**config.mk**
```make
export PLATFORM = asap7
export DESIGN_NAME = dec138_rr_arbiter_flat
export DESIGN_NICKNAME = d
export VERILOG_FILES = /design/src/rtl/dec138_rr_arbiter_pkg.sv /design/src/rtl/dec138_rr_arbiter_if.sv /design/src/rtl/dec138_rr_arbiter_rr_pick.sv /design/src/rtl/dec138_rr_arbiter.sv /design/src/flat_wrapper.sv
export SDC_FILE = /design/constraint.sdc
export NUM_CORES = 1
export LEC_CHECK = 0
export ABC_CLOCK_PERIOD_IN_PS = 310
export BUFFER_PORTS_ARGS = -buffer_cell BUFx2_ASAP7_75t_R
export CAP_MARGIN = 0
export CORE_ASPECT_RATIO = 0.6
export CORE_MARGIN = 1
export CORE_UTILIZATION = 61
export CORNER = BC
export CTS_BUF_LIST = BUFx8_ASAP7_75t_R
export CTS_CLUSTER_SIZE = 30
export DETAILED_ROUTE_END_ITERATION = 16
export PLACE_DENSITY = 0.9
export SETUP_SLACK_MARGIN = 40.0
export SYNTH_ARGS = -nofsm -noshare
export SYNTH_HDL_FRONTEND = slang
export SYNTH_SLANG_ARGS = --single-unit
```
**constraint.sdc**
```tcl
# times in ps, capacitances in fF
create_clock -name clk -period 310 [get_ports clk]
set_input_delay 15.5 -clock clk [delete_from_list [all_inputs] [get_ports clk]]
set_output_delay 15.5 -clock clk [all_outputs]
set_load 2 [all_outputs]
```
**src/rtl/dec138_rr_arbiter_pkg.sv**
```systemverilog
// Shared constants and state encoding for the decoded-select round-robin arbiter.
package dec138_arb_pkg;

    localparam int unsigned N_REQ = 8;
    localparam int unsigned IDX_W = 3;
    localparam int unsigned CNT_W = 8;

    typedef enum logic [1:0] {
        IDLE  = 2'd0,
        GRANT = 2'd1,
        GAP   = 2'd2
    } arb_state_t;

endpackage

```
**src/rtl/dec138_rr_arbiter_if.sv**
```systemverilog
// Request/select bundle between the requesters and the arbiter driving the 138 decoder.
interface dec138_rr_arbiter_if;
    import dec138_arb_pkg::*;

    logic [N_REQ-1:0] req;
    logic [IDX_W-1:0] sel;
    logic             sel_on;
    logic [N_REQ-1:0] grant;
    logic             busy;

    modport master (output req, input sel, input sel_on, input grant, input busy);
    modport slave  (input req, output sel, output sel_on, output grant, output busy);

endinterface

```
**src/rtl/dec138_rr_arbiter_rr_pick.sv**
```systemverilog
// Rotating priority encoder: first requester above the last owner, wrapping.
// With ARB_PRIO0_EN defined, requester 0 overrides the rotation whenever it requests.
module rr_pick
    import dec138_arb_pkg::*;
(
    input  logic [N_REQ-1:0] req,
    input  logic [IDX_W-1:0] last,
    output logic [IDX_W-1:0] idx,
    output logic             any
);

    logic [IDX_W-1:0] cand;

    always_comb begin
        idx  = '0;
        cand = '0;
        any  = |req;
        // Walk from farthest to nearest so the nearest hit after last wins.
        for (int i = int'(N_REQ); i >= 1; i--) begin
            cand = last + IDX_W'(i);
            if (req[cand]) begin
                idx = cand;
            end
        end
`ifdef ARB_PRIO0_EN
        if (req[0]) begin
            idx = '0;
        end
`endif
    end

endmodule

```
**src/rtl/dec138_rr_arbiter.sv**
```systemverilog
// Break-before-make round-robin arbiter feeding a 3-to-8 decoder (a/ON) with a hold limit.
// Optional ARB_PRIO0_EN: requester 0 has absolute priority and is never force-released.
module dec138_rr_arbiter
    import dec138_arb_pkg::*;
#(
    parameter int unsigned HOLD_MAX = 16
) (
    input logic                clk,
    input logic                rst_n,
    dec138_rr_arbiter_if.slave bus
);

    localparam logic [1:0] StIdle  = IDLE;
    localparam logic [1:0] StGrant = GRANT;
    localparam logic [1:0] StGap   = GAP;

    logic [1:0]       state_q, state_d;
    logic [IDX_W-1:0] sel_q, sel_d;
    logic             sel_on_q, sel_on_d;
    logic [N_REQ-1:0] grant_q, grant_d;
    logic             busy_q, busy_d;
    logic [IDX_W-1:0] last_q, last_d;
    logic [CNT_W-1:0] cnt_q, cnt_d;

    logic [IDX_W-1:0] pick_idx;
    logic             pick_any;
    logic [CNT_W:0]   cnt_next;
    logic             others;
    logic             hold_hit;
    logic             exempt;

    rr_pick u_pick (
        .req  (bus.req),
        .last (last_q),
        .idx  (pick_idx),
        .any  (pick_any)
    );

    always_comb begin
        cnt_next = {1'b0, cnt_q} + 1'b1;
        others   = |(bus.req & ~(N_REQ'(1) << sel_q));
        hold_hit = (HOLD_MAX != 0) && (cnt_next >= (CNT_W + 1)'(HOLD_MAX));
`ifdef ARB_PRIO0_EN
        exempt   = (sel_q == '0);
`else
        exempt   = 1'b0;
`endif

        state_d  = state_q;
        sel_d    = sel_q;
        sel_on_d = sel_on_q;
        grant_d  = grant_q;
        busy_d   = busy_q;
        last_d   = last_q;
        cnt_d    = cnt_q;

        case (state_q)
            StIdle, StGap: begin
                if (pick_any) begin
                    state_d  = StGrant;
                    sel_d    = pick_idx;
                    sel_on_d = 1'b1;
                    grant_d  = N_REQ'(1) << pick_idx;
                    busy_d   = 1'b1;
                    last_d   = pick_idx;
                    cnt_d    = '0;
                end else begin
                    state_d  = StIdle;
                    sel_on_d = 1'b0;
                    grant_d  = '0;
                    busy_d   = 1'b0;
                end
            end
            StGrant: begin
                cnt_d = (cnt_q == '1) ? cnt_q : cnt_next[CNT_W-1:0];
                // sel is held through the gap so the decoder address never moves while ON=1.
                if (!bus.req[sel_q] || (hold_hit && others && !exempt)) begin
                    state_d  = StGap;
                    sel_on_d = 1'b0;
                    grant_d  = '0;
                    busy_d   = 1'b1;
                end
            end
            default: begin
                state_d  = StIdle;
                sel_on_d = 1'b0;
                grant_d  = '0;
                busy_d   = 1'b0;
            end
        endcase
    end

    always_ff @(posedge clk) begin
        if (!rst_n) begin
            state_q  <= StIdle;
            sel_q    <= '0;
            sel_on_q <= 1'b0;
            grant_q  <= '0;
            busy_q   <= 1'b0;
            last_q   <= IDX_W'(N_REQ - 1);
            cnt_q    <= '0;
        end else begin
            state_q  <= state_d;
            sel_q    <= sel_d;
            sel_on_q <= sel_on_d;
            grant_q  <= grant_d;
            busy_q   <= busy_d;
            last_q   <= last_d;
            cnt_q    <= cnt_d;
        end
    end

    assign bus.sel    = sel_q;
    assign bus.sel_on = sel_on_q;
    assign bus.grant  = grant_q;
    assign bus.busy   = busy_q;

endmodule

```
**src/flat_wrapper.sv**
```systemverilog
// flat-port wrapper written by rule: the top's interface ports become plain ports
module dec138_rr_arbiter_flat import dec138_arb_pkg::*;
#(
    parameter int unsigned HOLD_MAX = 16
)
  (clk, rst_n, bus_req, bus_sel, bus_sel_on, bus_grant, bus_busy);
  dec138_rr_arbiter_if bus_i ();
  input logic clk;
  input logic rst_n;
  input wire logic [$bits(bus_i.req)-1:0] bus_req;
  output wire logic [$bits(bus_i.sel)-1:0] bus_sel;
  output wire logic [$bits(bus_i.sel_on)-1:0] bus_sel_on;
  output wire logic [$bits(bus_i.grant)-1:0] bus_grant;
  output wire logic [$bits(bus_i.busy)-1:0] bus_busy;
  assign bus_i.req = bus_req;
  assign bus_sel = bus_i.sel;
  assign bus_sel_on = bus_i.sel_on;
  assign bus_grant = bus_i.grant;
  assign bus_busy = bus_i.busy;
  dec138_rr_arbiter #(.HOLD_MAX(HOLD_MAX)) u_core (.clk(clk), .rst_n(rst_n), .bus(bus_i));
endmodule
```
After elaboration in Yosys (flattened, before gate mapping)
Cells that the tools add are included.

word-level totals
  flip-flop bits (word level) = 26
  input port bits = 10

operators by class
  bitwise logic cells = 2
  equal/unequal tests = 6
  $add $sub $neg = 8
  $lt $le $gt $ge = 10
  reductions and logical operators = 10
  shift operators = 2
  multiplexer cells = 40

operators by type and width
  kind                                                               count
  < comparator 3 x 4 -> 1 bit, second input constant                 9
  2-to-1 mux 8 bit                                                   4
  case mux 8 bit (2 select lines)                                    2
  binary-select mux 1 bit (select 3 bit)                             9
  2-to-1 mux 3 bit                                                   8
  OR reduction 8 bit                                                 2
  left shift 1 x 3 -> 8 bit, first input constant                    2
  2-to-1 mux 1 bit                                                   13
  adder 3 bit, second input constant                                 4
  adder 8 x 1 -> 9 bit, second input constant                        1
  greater-or-equal comparator 9 x 5 -> 1 bit, second input constant  1
  AND 8 bit                                                          1
  == test 8 bit, second input constant                               1
  NOT 8 bit                                                          1
  adder 3 x 2 -> 3 bit, second input constant                        2
  inequality test 2 x 1 -> 1 bit, second input constant              2
  case mux 1 bit (2 select lines)                                    2
  case mux 2 bit (2 select lines)                                    1
  adder 3 x 1 -> 3 bit, second input constant                        1
  AND reduction 3 bit                                                1
  == test 2 x 1 -> 1 bit, second input constant                      1
  == test 2 bit, second input constant                               1
  logical NOT 2 bit                                                  1
  2-to-1 mux 2 bit                                                   1
  other kinds (7)                                                    7

Logic depth before layout (Yosys ltp)
Gate-level depths: netlist of the first run.

  word-level depth = 13
  mapped depth = 11

Cells and area by module
Synthesis of the first run repeated with hierarchy kept, for this count alone.

unflattened totals
  cell total of the unflattened synthesis = 274
  area, all modules = 31.930 um2

by module, submodules not included
  module             sequential area each (um2)  cells an instance  area each (um2)  instances
  dec138_rr_arbiter  7.290                       158                19.246           1
  rr_pick            0.000                       116                12.685           1

Worst setup path before layout of the first run
No wires, ideal clock.

  kind = register to register
  from = register u_core.last_q[1]
  to = register u_core.grant_q[4], in the netlist u_core.bus.grant[4]
  stages on the path, launching flop included = 12
  period minus slack after synthesis = 268.5 ps
  arrival = 253.2 ps
  data required time = 294.7 ps
  slack = 41.5 ps
  cells stage by stage = DFFHQNx1 BUFx12f NAND2x1 OA211x2 OR3x2 AND2x4 AND3x1 OR3x1 AO221x1 BUFx6f AOI211x1 AO32x2

between the ends
  cells in the longest elaborated chain, start to end = 13

RTL lines
  what                                                                               line                                                              source
  from (decl)                                                                        dec138_rr_arbiter.sv:22                                           logic [IDX_W-1:0] last_q, last_d;
  from (signal assigned)                                                             dec138_rr_arbiter.sv:100                                          last_q <= IDX_W'(N_REQ - 1);
  from (signal assigned)                                                             dec138_rr_arbiter.sv:108                                          last_q <= last_d;
  adder 3 bit / binary-select mux 1 bit (select 3 bit) (equally long branches)       dec138_rr_arbiter_rr_pick.sv:20, dec138_rr_arbiter_rr_pick.sv:21
  binary-select mux 1 bit (select 3 bit) / 2-to-1 mux 1 bit (equally long branches)  dec138_rr_arbiter_rr_pick.sv:21                                   if (req[cand]) begin
  2-to-1 mux 1 bit (implied by the code) / 2-to-1 mux 3 bit (equally long branches)  dec138_rr_arbiter_rr_pick.sv:21
  2-to-1 mux 3 bit (6 in series)                                                     dec138_rr_arbiter_rr_pick.sv:21
  2-to-1 mux 3 bit (*)                                                               dec138_rr_arbiter_rr_pick.sv:21
  left shift 1 x 3 -> 8 bit (*)                                                      dec138_rr_arbiter.sv:63                                           grant_d = N_REQ'(1) << pick_idx;
  2-to-1 mux 8 bit (*)                                                               dec138_rr_arbiter.sv:59                                           if (pick_any) begin
  case mux 8 bit (2 select lines) (*)                                                dec138_rr_arbiter.sv:57                                           case (state_q)
  to (signal assigned)                                                               dec138_rr_arbiter.sv:106                                          grant_q <= grant_d;
  to (decl)                                                                          dec138_rr_arbiter.sv:20                                           logic [N_REQ-1:0] grant_q, grant_d;

Mark *: on every way between the ends. The rest lies on a longest branch, timed or not. The select of a mux whose other input is x is not followed.
A chain may end at the register's enable or synchronous reset.

Final worst setup path of the first run
  from = register u_core.last_q[1]
  to = register u_core.grant_q[6], in the netlist u_core.bus.grant[6]

The elaborated chain is that of the path after synthesis.

==> impl_metrics.py, run 1 <==
metrics = {
    "run_status": {
        "outcome": "finished, final reports clean",
    },
    "place": {
        "postPlaceCellArea_sq_um": 33.3,
        "gp_congestion": 0.568,
        "hpwl_microns": 514,
        "io_buffers": 22,
        "placedCellCount": 315,
    },
    "synthesis": {
        "synth.ff_latch_count": 25,
        "synthArstFlopShare": 0,
        "synth_top_area_frac": 0.230,
        "synth_warnings": 1,
        "ys_types": 41,
        "synth.avg_cell_area_sq_um": 0.121,
        "synth_ff_type": "DFFHQNx1",
        "synth_nets": 273,
        "ys_seq_area_frac": 0.230,
        "netlist_top_cells_area": "DFFHQNx1 (23%), OA211x2 (8.5%), NAND2x1 (5.0%), OAI21x1 (4.8%), OA21x2 (4.5%)",
        "syn_inst": 263,
        "synth_top_area_cell": "DFFHQNx1",
        "syn_area_sq_um": 31.7,
    },
    "routing": {
        "first_iter_violations": 78,
        "ant_nets": 0,
        "drc_errors": 0,
        "routed_wl_microns": 695,
        "routedWlPerCell_microns": 2.06,
        "viasPerCell": 7.93,
        "vias": 2679,
        "firstDrtPassIters": 4,
    },
    "clock_tree": {
        "numCtsBuffers": 3,
        "clockBufferDepth": 2,
        "clockRootBuffer": "BUFx8",
        "cts_hold_buf": 0,
        "clkSinkCount": 25,
        "clkLatencyLatePin_ps": 36,
        "clk_pin_slew_worst_paths_ps": 14,
        "cts_tree": "done",
        "cts_htree_levels": 1,
    },
    "job": {
        "drv_cap": 0,
    },
    "floorplan": {
        "core_sq_um": 49.9,
        "fp.dieW_microns": 11.3,
        "die_area_sq_um": 85.8,
        "io_pins": 23,
        "rows": 20,
        "start_util": 0.636,
        "die_y_microns": 7.59,
    },
    "finish": {
        "fin_nets": 309,
        "fin_cells": 338,
        "n_antenna_cell": 0,
        "final_core_util": 0.724,
        "syn2layout_area_growth_pct": 13.8,
        "fin_area_sq_um": 36.1,
        "multi_input_comb_area_sq_um": 21.6,
        "fillers": 259,
        "layout-drive-gt1-share": 0.466,
        "regArea_sq_um": 7.32,
    },
    "setup_path": {
        "r2r_setup_slack_ps": 32,
        "worst-setup-path-type": "flip-flop to flip-flop",
        "crit_path_end_kind": "flip-flop",
        "startpoint_type": "flip-flop",
        "worstPathRequired_ps": 338,
        "worst_ep_arrival_time_ps": 306,
        "crit_fanout": 7,
    },
    "grt": {
        "grt_pass1_vias": 2346,
        "grt_pass1_wl_mm": 1.12,
        "grt_usage": 0.101,
        "globalRouteOverflowTotal": 0,
        "grt_max_degree": 20,
    },
    "timing": {
        "min_period_over_period": 0.897,
        "drv_slew": 0,
        "final-hold-violation-count": 0,
        "slew_headroom": 0.771,
        "final.setup_skew_ps": 1.90,
        "setup_viol": 0,
        "tightest_slew_ps": 73.2,
        "clock.fmax_mhz": 3590,
        "finalSetupTns_ps": 0,
        "period_needed_ps": 278,
        "grt_setup_unrepaired": "true",
    },
    "power_and_ir_drop": {
        "p_leak_nw": 23.6,
        "peakVddDrop_v": 0.0165,
        "powerDensity_nw_per_um2": 37800,
    },
    "min_path": {
        "hp-class": "primary input to flip-flop",
    },
}
## power breakdown
group / switching (W) / internal (W)
clock network: 0.0000416 / 0.0000461
logic: 0.000524 / 0.000549
registers: 0.0000273 / 0.000174
total: 0.000593 / 0.000769
## placed cells by master, fill, tap and decap left out, drive strengths merged, types with 3 or more instances in the layout
cell type	count
AO221	3
AND3	11
DFFHQN	25
INV	30
NAND2	22
AOI21	3
BUF	49
AO32	8
OA211	23
OR4	9
OR2	3
XNOR2	7
OAI21	13
AND2	16
AO21	18
OA21	14
AND5	3
OR3	18
AOI22	4
NOR2	7
## final timing paths
| path | cells past startpoint | start | endpoint |
|---|---|---|---|
| max | 11 | u_core.last_q[1]$_SDFFE_PN1P_ | u_core.bus.grant[6]$_SDFFE_PN0P_ |
| min | 2 | rst_n | u_core.cnt_q[1]$_SDFFE_PN0P_ |
| max reg2reg | 11 | u_core.last_q[1]$_SDFFE_PN1P_ | u_core.bus.grant[6]$_SDFFE_PN0P_ |
| min reg2reg | 2 | u_core.bus.grant[7]$_SDFFE_PN0P_ | u_core.bus.grant[7]$_SDFFE_PN0P_ |
## logic make-up (layout without fill, tap and decap cells)
| logic type | Yosys count | in the layout | synth area share |
|---|---|---|---|
| and+or+nand+nor | 93 | 93 | 0.287 |
| xor gates and xnor gates | 9 | 9 | 0.0460 |
| AOI/OAI and AO/OA | 92 | 92 | 0.342 |
| buffers and inverters | 44 | 79 | 0.0952 |
| DFF | 25 | 25 | 0.230 |
## per-stage QoR
stage / worst slack, ps / total power [W] / hold slack [ps]
floorplan: 41.5 / 0.00106 / 38.3
global placement: 19.0 / 0.00110 / 42.7
detailed placement: 16.5 / 0.00111 / 42.7
CTS: 35.2 / 0.00129 / 9.26
global route: 29.3 / 0.00140 / 10.5
finish: 31.8 / 0.00136 / 9.37
## area by class of cell
cell class	count	area share
Clock buffer	3	0.0145
Clock inverter	1	0.00242
Inverter	29	0.0360
Multi-Input combinational cell	194	0.599
Sequential cell	25	0.203
Tap cell	40	0.0323
Timing Repair Buffer	46	0.113
## critical path, cell delays in order, from the launching register on
cell	delay [ps]
DFFHQNx2	51
BUFx3	17
BUFx6f	14
NAND2x2	7
OA211x2	29
OR3x2	28
AND2x4	19
AND3x1	13
OR3x1	18
AO221x2	33
AOI211x1	15
AO32x2	24
## flip-flops by register name, summed over array words and instances, names as in the netlist
| name | count |
|---|---|
| u_core.bus.grant | 8 |
| u_core.cnt_q | 8 |
| u_core.bus.sel | 3 |
| u_core.last_q | 3 |
| u_core.state_q | 2 |
| u_core.bus.busy | 1 |
## repair_timing
action	CTS	global route
gates cloned	3	0
endpoints found under the setup margin	10	11
pin swaps	5	15
gates resized for setup	13	2
setup buffers	11	5
## cell usage after synthesis, drive strengths merged, types with 3 or more instances
master	number
AND2	16
NOR2	7
AOI22	4
OA21	14
AND3	11
AOI21	3
AND5	3
AO32	8
NAND2	22
XNOR2	7
AO21	18
OA211	23
INV	29
DFFHQN	25
OR4	9
OR2	3
BUF	15
AO221	3
OAI21	13
OR3	18
## per-layer routing
layer / routed length, microns / up-vias / global-route usage
M1: - / 1024 / -
M6: 0 / 0 / 0
M2: 276 / 1424 / 0.265
M3: 305 / 219 / 0.183
M7: 0 / - / 0
M5: 7 / 0 / 0.0144
M4: 106 / 12 / 0.0297
Power figures use the tool's default switching activity.
==> run 2: changes to the inputs <==
--- a/config.mk
+++ b/config.mk
@@ -5,17 +5,17 @@
 export SDC_FILE = /design/constraint.sdc
 export NUM_CORES = 1
 export LEC_CHECK = 0
-export ABC_CLOCK_PERIOD_IN_PS = 310
-export BUFFER_PORTS_ARGS = -buffer_cell BUFx2_ASAP7_75t_R
+export ABC_CLOCK_PERIOD_IN_PS = 260
 export CAP_MARGIN = 0
 export CORE_ASPECT_RATIO = 0.6
 export CORE_MARGIN = 1
-export CORE_UTILIZATION = 61
+export CORE_UTILIZATION = 65
 export CORNER = BC
 export CTS_BUF_LIST = BUFx8_ASAP7_75t_R
 export CTS_CLUSTER_SIZE = 30
 export DETAILED_ROUTE_END_ITERATION = 16
-export PLACE_DENSITY = 0.9
+export DONT_BUFFER_PORTS = 1
+export PLACE_DENSITY = 0.91
 export SETUP_SLACK_MARGIN = 40.0
 export SYNTH_ARGS = -nofsm -noshare
 export SYNTH_HDL_FRONTEND = slang
==> constraint.sdc (replaced) <==
# times in ps, capacitances in fF
create_clock -name clk -period 260 [get_ports clk]
set_input_delay 13 -clock clk [delete_from_list [all_inputs] [get_ports clk]]
set_output_delay 13 -clock clk [all_outputs]
set_load 1 [all_outputs]
==> impl_metrics.py, run 2 (synthesis results as in run 1) <==
metrics = {
    "timing": {
        "setup_viol": 13,
        "clock.fmax_mhz": 3660,
        "setup_slack_ps": -13.5,
        "final.setup_skew_ps": 1.97,
        "slew_headroom": 0.800,
        "min_period_over_period": 1.05,
        "tightest_slew_ps": 64.0,
        "final-hold-violation-count": 0,
        "period_needed_ps": 274,
        "grt_setup_unrepaired": "true",
        "drv_slew": 0,
    },
    "run_status": {
        "violations": "setup timing",
        "outcome": "finished, violations left",
    },
    "grt": {
        "grt_max_degree": 19,
        "grt_pass1_wl_mm": 1.17,
        "grt_usage": 0.109,
        "globalRouteOverflowTotal": 0,
        "grt_pass1_vias": 2409,
    },
    "place": {
        "gp_congestion": 0.569,
        "hpwl_microns": 531,
        "io_buffers": 0,
        "post-place-ws_ps": -15.7,
    },
    "setup_path": {
        "cp_slowest_stage_delay_ps": 50,
        "worst-setup-path-type": "flip-flop to flip-flop",
        "cp_slowest_cell": "DFFHQNx2",
        "startpoint_type": "flip-flop",
        "crit_fanout": 6,
        "worstPathRequired_ps": 288,
        "worst_ep_arrival_time_ps": 302,
        "critPathLaunch": "u_core.last_q[1]$_SDFFE_PN1P_",
        "path_cells": "BUFx6f -> BUFx6f -> NAND2x2 -> OA211x2 -> OR3x1 -> AND2x2 -> OA211x2 -> AO21x2 -> NAND2x2 -> AND3x1 -> AO32x2",
        "crit_path_end_kind": "flip-flop",
        "cp_top_family": "simple AND/OR/NAND/NOR gates",
        "critPathBufInv": 2,
        "reg2reg_from": "u_core.last_q[1]$_SDFFE_PN1P_",
    },
    "clock_tree": {
        "cts_tree": "done",
        "clkSinkCount": 25,
        "clkLatencyLatePin_ps": 36,
        "clk_pin_slew_worst_paths_ps": 15,
        "clockBufferDepth": 2,
        "numCtsBuffers": 3,
        "clockRootBuffer": "BUFx8",
        "cts_htree_levels": 1,
    },
    "routing": {
        "vias": 2770,
        "drc_errors": 0,
        "ant_nets": 0,
        "routedWlPerCell_microns": 2.30,
        "first_iter_violations": 108,
        "firstDrtPassIters": 4,
        "viasPerCell": 8.39,
        "routed_wl_microns": 760,
    },
    "floorplan": {
        "core_sq_um": 46.0,
        "die_area_sq_um": 81.6,
        "start_util": 0.690,
        "rows": 19,
        "die_y_microns": 7.41,
        "fp.dieW_microns": 11.0,
        "io_pins": 23,
    },
    "finish": {
        "final_core_util": 0.785,
        "syn2layout_area_growth_pct": 13.9,
        "n_antenna_cell": 0,
        "final_common_cell": "BUFx3",
        "layout_common_cells": "BUFx3 (31), INVx1 (28), DFFHQNx1 (24), OA211x2 (23), AO21x1 (16)",
        "fin_nets": 303,
        "layout-drive-gt1-share": 0.459,
    },
    "power_and_ir_drop": {
        "peakVddDrop_v": 0.0197,
        "powerDensity_nw_per_um2": 47100,
        "p_leak_nw": 24.7,
    },
    "min_path": {
        "hp-class": "primary input to flip-flop",
        "hp-start": "rst_n",
    },
    "job": {
        "drv_cap": 0,
    },
}
run 2: cell count changes in the layout (fill, tap and decap cells not counted), moves of 2 or more:
cell	before	now
AND2x2	13	11
BUFx3	19	31
AND2x4	2	4
BUFx6f	3	8
BUFx2	22	1
run 2: path summary, 6_finish.rpt:
kind,end,slack (ps),cells after the start
worst max-delay path,u_core.bus.grant[5]$_SDFFE_PN0P_,-14,11
worst min-delay path,u_core.bus.grant[4]$_SDFFE_PN0P_,6,3
worst max register to register,u_core.bus.grant[5]$_SDFFE_PN0P_,-14,11
worst min register to register,u_core.bus.busy$_SDFFE_PN0P_,49,1
run 2: through the flow:
stage / hold WS (ps) / instances / setup TNS [ps] / total power, W / cell area (sq um)
6_report: 5.51 / 330 / -119 / 0.00170 / 36.1
4_1_cts: 5.06 / 326 / -64.4 / 0.00167 / 35.8
3_5_place_dp: 13.7 / 312 / -127 / 0.00145 / 33.7
5_1_grt: 5.61 / 330 / -162 / 0.00174 / 36.1
2_1_floorplan: 35.8 / 263 / -34.9 / 0.00126 / 31.8
3_3_place_gp: 13.6 / 312 / -88.7 / 0.00144 / 33.7
run 2: metal layers:
layer	routed length (microns)	GRT usage	up-vias
M7	0	0	-
M6	0	0	0
M5	9	0.00813	2
M4	125	0.0378	15
M3	350	0.201	264
M2	274	0.286	1477
M1	-	-	1012
run 2: power by group:
part | switching, W | internal [W]
Combinational | 0.000648 | 0.000716
Clock | 0.0000502 | 0.0000550
Sequential | 0.0000256 | 0.000206
run 2: final cells by class:
class	count	area, sq um
Clock buffer	3	0.525
Clock inverter	1	0.0875
Fill cell	230	9.87
Inverter	29	1.30
Multi-Input combinational cell	194	21.8
Sequential cell	25	7.30
Tap cell	38	1.11
Timing Repair Buffer	40	3.95
run 2: timing repair:
action	4_1_cts	5_1_grt
hold endpoints to repair	22	0
hold buffers	1	0
setup endpoints to repair	15	15
gates cloned	2	0
setup buffers	7	4
gates resized for setup	17	0
pin swaps	19	8
run 2: tightest hold or removal path: stages:
cell and delay, ps:
NAND2x1 12, AOI211x1 10, AO32x2 17
==> run 3: changes to the inputs <==
--- a/config.mk
+++ b/config.mk
@@ -16,7 +16,7 @@
 export DETAILED_ROUTE_END_ITERATION = 16
 export DONT_BUFFER_PORTS = 1
 export PLACE_DENSITY = 0.91
-export SETUP_SLACK_MARGIN = 40.0
+export SETUP_SLACK_MARGIN = 20.0
 export SYNTH_ARGS = -nofsm -noshare
 export SYNTH_HDL_FRONTEND = slang
 export SYNTH_SLANG_ARGS = --single-unit
==> impl_metrics.py, run 3 (synthesis results as in run 1) <==
metrics = {
    "run_status": {
        "outcome": "finished, violations left",
        "violations": "setup timing",
    },
    "min_path": {
        "hp-class": "primary input to flip-flop",
        "hp-start": "rst_n",
        "holdPathStages": 2,
        "worstHoldEndpoint": "u_core.cnt_q[7]$_SDFFE_PN0P_",
    },
    "setup_path": {
        "critPathBufInv": 1,
        "reg2regPathDepth": 10,
        "cp_slowest_cell": "DFFHQNx2",
        "path_cells": "BUFx12f -> NAND2x2 -> XNOR2x2 -> OR3x1 -> OA211x2 -> OR3x1 -> AO21x2 -> NAND2x2 -> AND3x1 -> AO32x2",
        "r2r-end": "u_core.bus.grant[5]$_SDFFE_PN0P_",
        "worstPathRequired_ps": 288,
        "reg2reg_from": "u_core.last_q[1]$_SDFFE_PN1P_",
        "worst_ep_arrival_time_ps": 299,
        "crit_path_end_kind": "flip-flop",
        "cp_slowest_stage_delay_ps": 54,
        "startpoint_type": "flip-flop",
        "crit_fanout": 8,
        "cp_top_family": "simple AND/OR/NAND/NOR gates",
        "worst-setup-path-type": "flip-flop to flip-flop",
        "r2r_setup_slack_ps": -11,
    },
    "place": {
        "hpwl_microns": 531,
        "placedCellCount": 314,
        "postPlaceCellArea_sq_um": 33.8,
        "post-place-ws_ps": -18.2,
        "io_buffers": 0,
        "gp_congestion": 0.564,
    },
    "clock_tree": {
        "clockBufferDepth": 2,
        "clkSinkCount": 25,
        "clkLatencyLatePin_ps": 35,
        "cts_tree": "done",
        "clockRootBuffer": "BUFx8",
        "clk_pin_slew_worst_paths_ps": 14,
        "cts_htree_levels": 1,
        "numCtsBuffers": 3,
    },
    "timing": {
        "final.setup_skew_ps": 1.68,
        "clock.fmax_mhz": 3700,
        "setup_viol": 11,
        "grt_setup_unrepaired": "true",
        "finalSetupTns_ps": -79.3,
        "period_needed_ps": 271,
        "slew_headroom": 0.795,
        "final-hold-violation-count": 0,
        "drv_slew": 0,
        "setup_slack_ps": -10.5,
        "min_period_over_period": 1.04,
        "tightest_slew_ps": 65.8,
    },
    "power_and_ir_drop": {
        "powerDensity_nw_per_um2": 45500,
        "p_leak_nw": 25.0,
        "peakVddDrop_v": 0.0177,
    },
    "finish": {
        "regArea_sq_um": 7.30,
        "final_common_cell": "BUFx3",
        "multi_input_comb_area_sq_um": 21.7,
        "n_antenna_cell": 0,
        "layout_common_cells": "BUFx3 (31), INVx1 (28), DFFHQNx1 (24), OA211x2 (23), BUFx2 (18)",
        "layout-drive-gt1-share": 0.476,
        "syn2layout_area_growth_pct": 16.5,
        "fin_nets": 318,
        "fin_cells": 345,
        "fin_area_sq_um": 36.9,
        "fillers": 221,
        "final_core_util": 0.803,
    },
    "job": {
        "drv_cap": 0,
    },
    "floorplan": {
        "die_y_microns": 7.41,
        "start_util": 0.690,
        "io_pins": 23,
        "fp.dieW_microns": 11.0,
        "rows": 19,
        "die_area_sq_um": 81.6,
        "core_sq_um": 46.0,
    },
    "grt": {
        "grt_pass1_wl_mm": 1.21,
        "grt_pass1_vias": 2482,
        "grt_max_degree": 15,
        "globalRouteOverflowTotal": 0,
        "grt_usage": 0.114,
    },
    "routing": {
        "routedWlPerCell_microns": 2.31,
        "viasPerCell": 8.32,
        "firstDrtPassIters": 4,
        "vias": 2872,
        "wl_m2_microns": 268,
        "drc_errors": 0,
        "wl_m3_microns": 365,
        "wl_m4_microns": 149,
        "routed_wl_microns": 798,
        "first_iter_violations": 80,
        "ant_nets": 0,
    },
}
## run 3: worst max path at each step
| stage | startpoint | endpoint | slack (ps) | depth (start not counted) |
|---|---|---|---|---|
| 2_1_floorplan | u_core.last_q[1]$_SDFFE_PN1P_ | u_core.bus.grant[4]$_SDFFE_PN0P_ | -9 | 11 |
| 3_3_place_gp | u_core.last_q[1]$_SDFFE_PN1P_ | u_core.bus.grant[5]$_SDFFE_PN0P_ | -15 | 10 |
| 3_5_place_dp | u_core.last_q[1]$_SDFFE_PN1P_ | u_core.bus.grant[4]$_SDFFE_PN0P_ | -18 | 10 |
| 4_1_cts | u_core.last_q[1]$_SDFFE_PN1P_ | u_core.bus.grant[5]$_SDFFE_PN0P_ | -8 | 10 |
| 5_1_grt | u_core.last_q[1]$_SDFFE_PN1P_ | u_core.bus.grant[4]$_SDFFE_PN0P_ | -16 | 10 |
| 6_report | u_core.last_q[1]$_SDFFE_PN1P_ | u_core.bus.grant[5]$_SDFFE_PN0P_ | -11 | 10 |
## run 3: stage by stage
step | total power [W] | hold WS [ps]
global route | 0.00172 | 1.98
global placement | 0.00145 | 13.6
floorplan | 0.00126 | 35.8
detailed placement | 0.00147 | 13.6
finish | 0.00168 | 2.04
CTS | 0.00162 | 2.12
## run 3: routing by layer
metal / vias up / share of wire / track usage
M1: 1041 / - / -
M2: 1503 / 0.34 / 0.290
M3: 307 / 0.46 / 0.209
M4: 19 / 0.19 / 0.0417
M5: 2 / 0.015 / 0.0132
M6: 0 / 0.0025 / 0
M7: - / 0 / 0
## run 3: cell type report
type                       count  area share
multi-input combinational    194       0.586
sequential                    25       0.198
timing repair buffer          55       0.135
inverter                      29      0.0351
tap                           38      0.0300
clock buffer                   3      0.0142
clock inverter                 1     0.00158
## run 3: worst reg2reg max path, stage by stage (launching register included)
cell      delay [ps]
DFFHQNx2          54
BUFx12f           21
NAND2x2           10
XNOR2x2           26
OR3x1             26
OA211x2           29
OR3x1             20
AO21x2            20
NAND2x2           16
AND3x1            22
AO32x2            21
## run 3: what timing repair did
action                                  in CTS  in global routing
endpoints found under the setup margin      14                 16
setup buffers                                3                  4
pin swaps                                    9                  4
resized for setup                            4                  7
hold endpoints to repair                    22                  0
hold buffers                                18                  0
gates cloned                                 2                  0
## run 3: report_power, final
part	total [W]	internal (W)	switching [W]
clock	0.000102	0.0000538	0.0000480
combinational	0.00135	0.000702	0.000645
sequential	0.000234	0.000207	0.0000272
total	0.00168	0.000962	0.000720
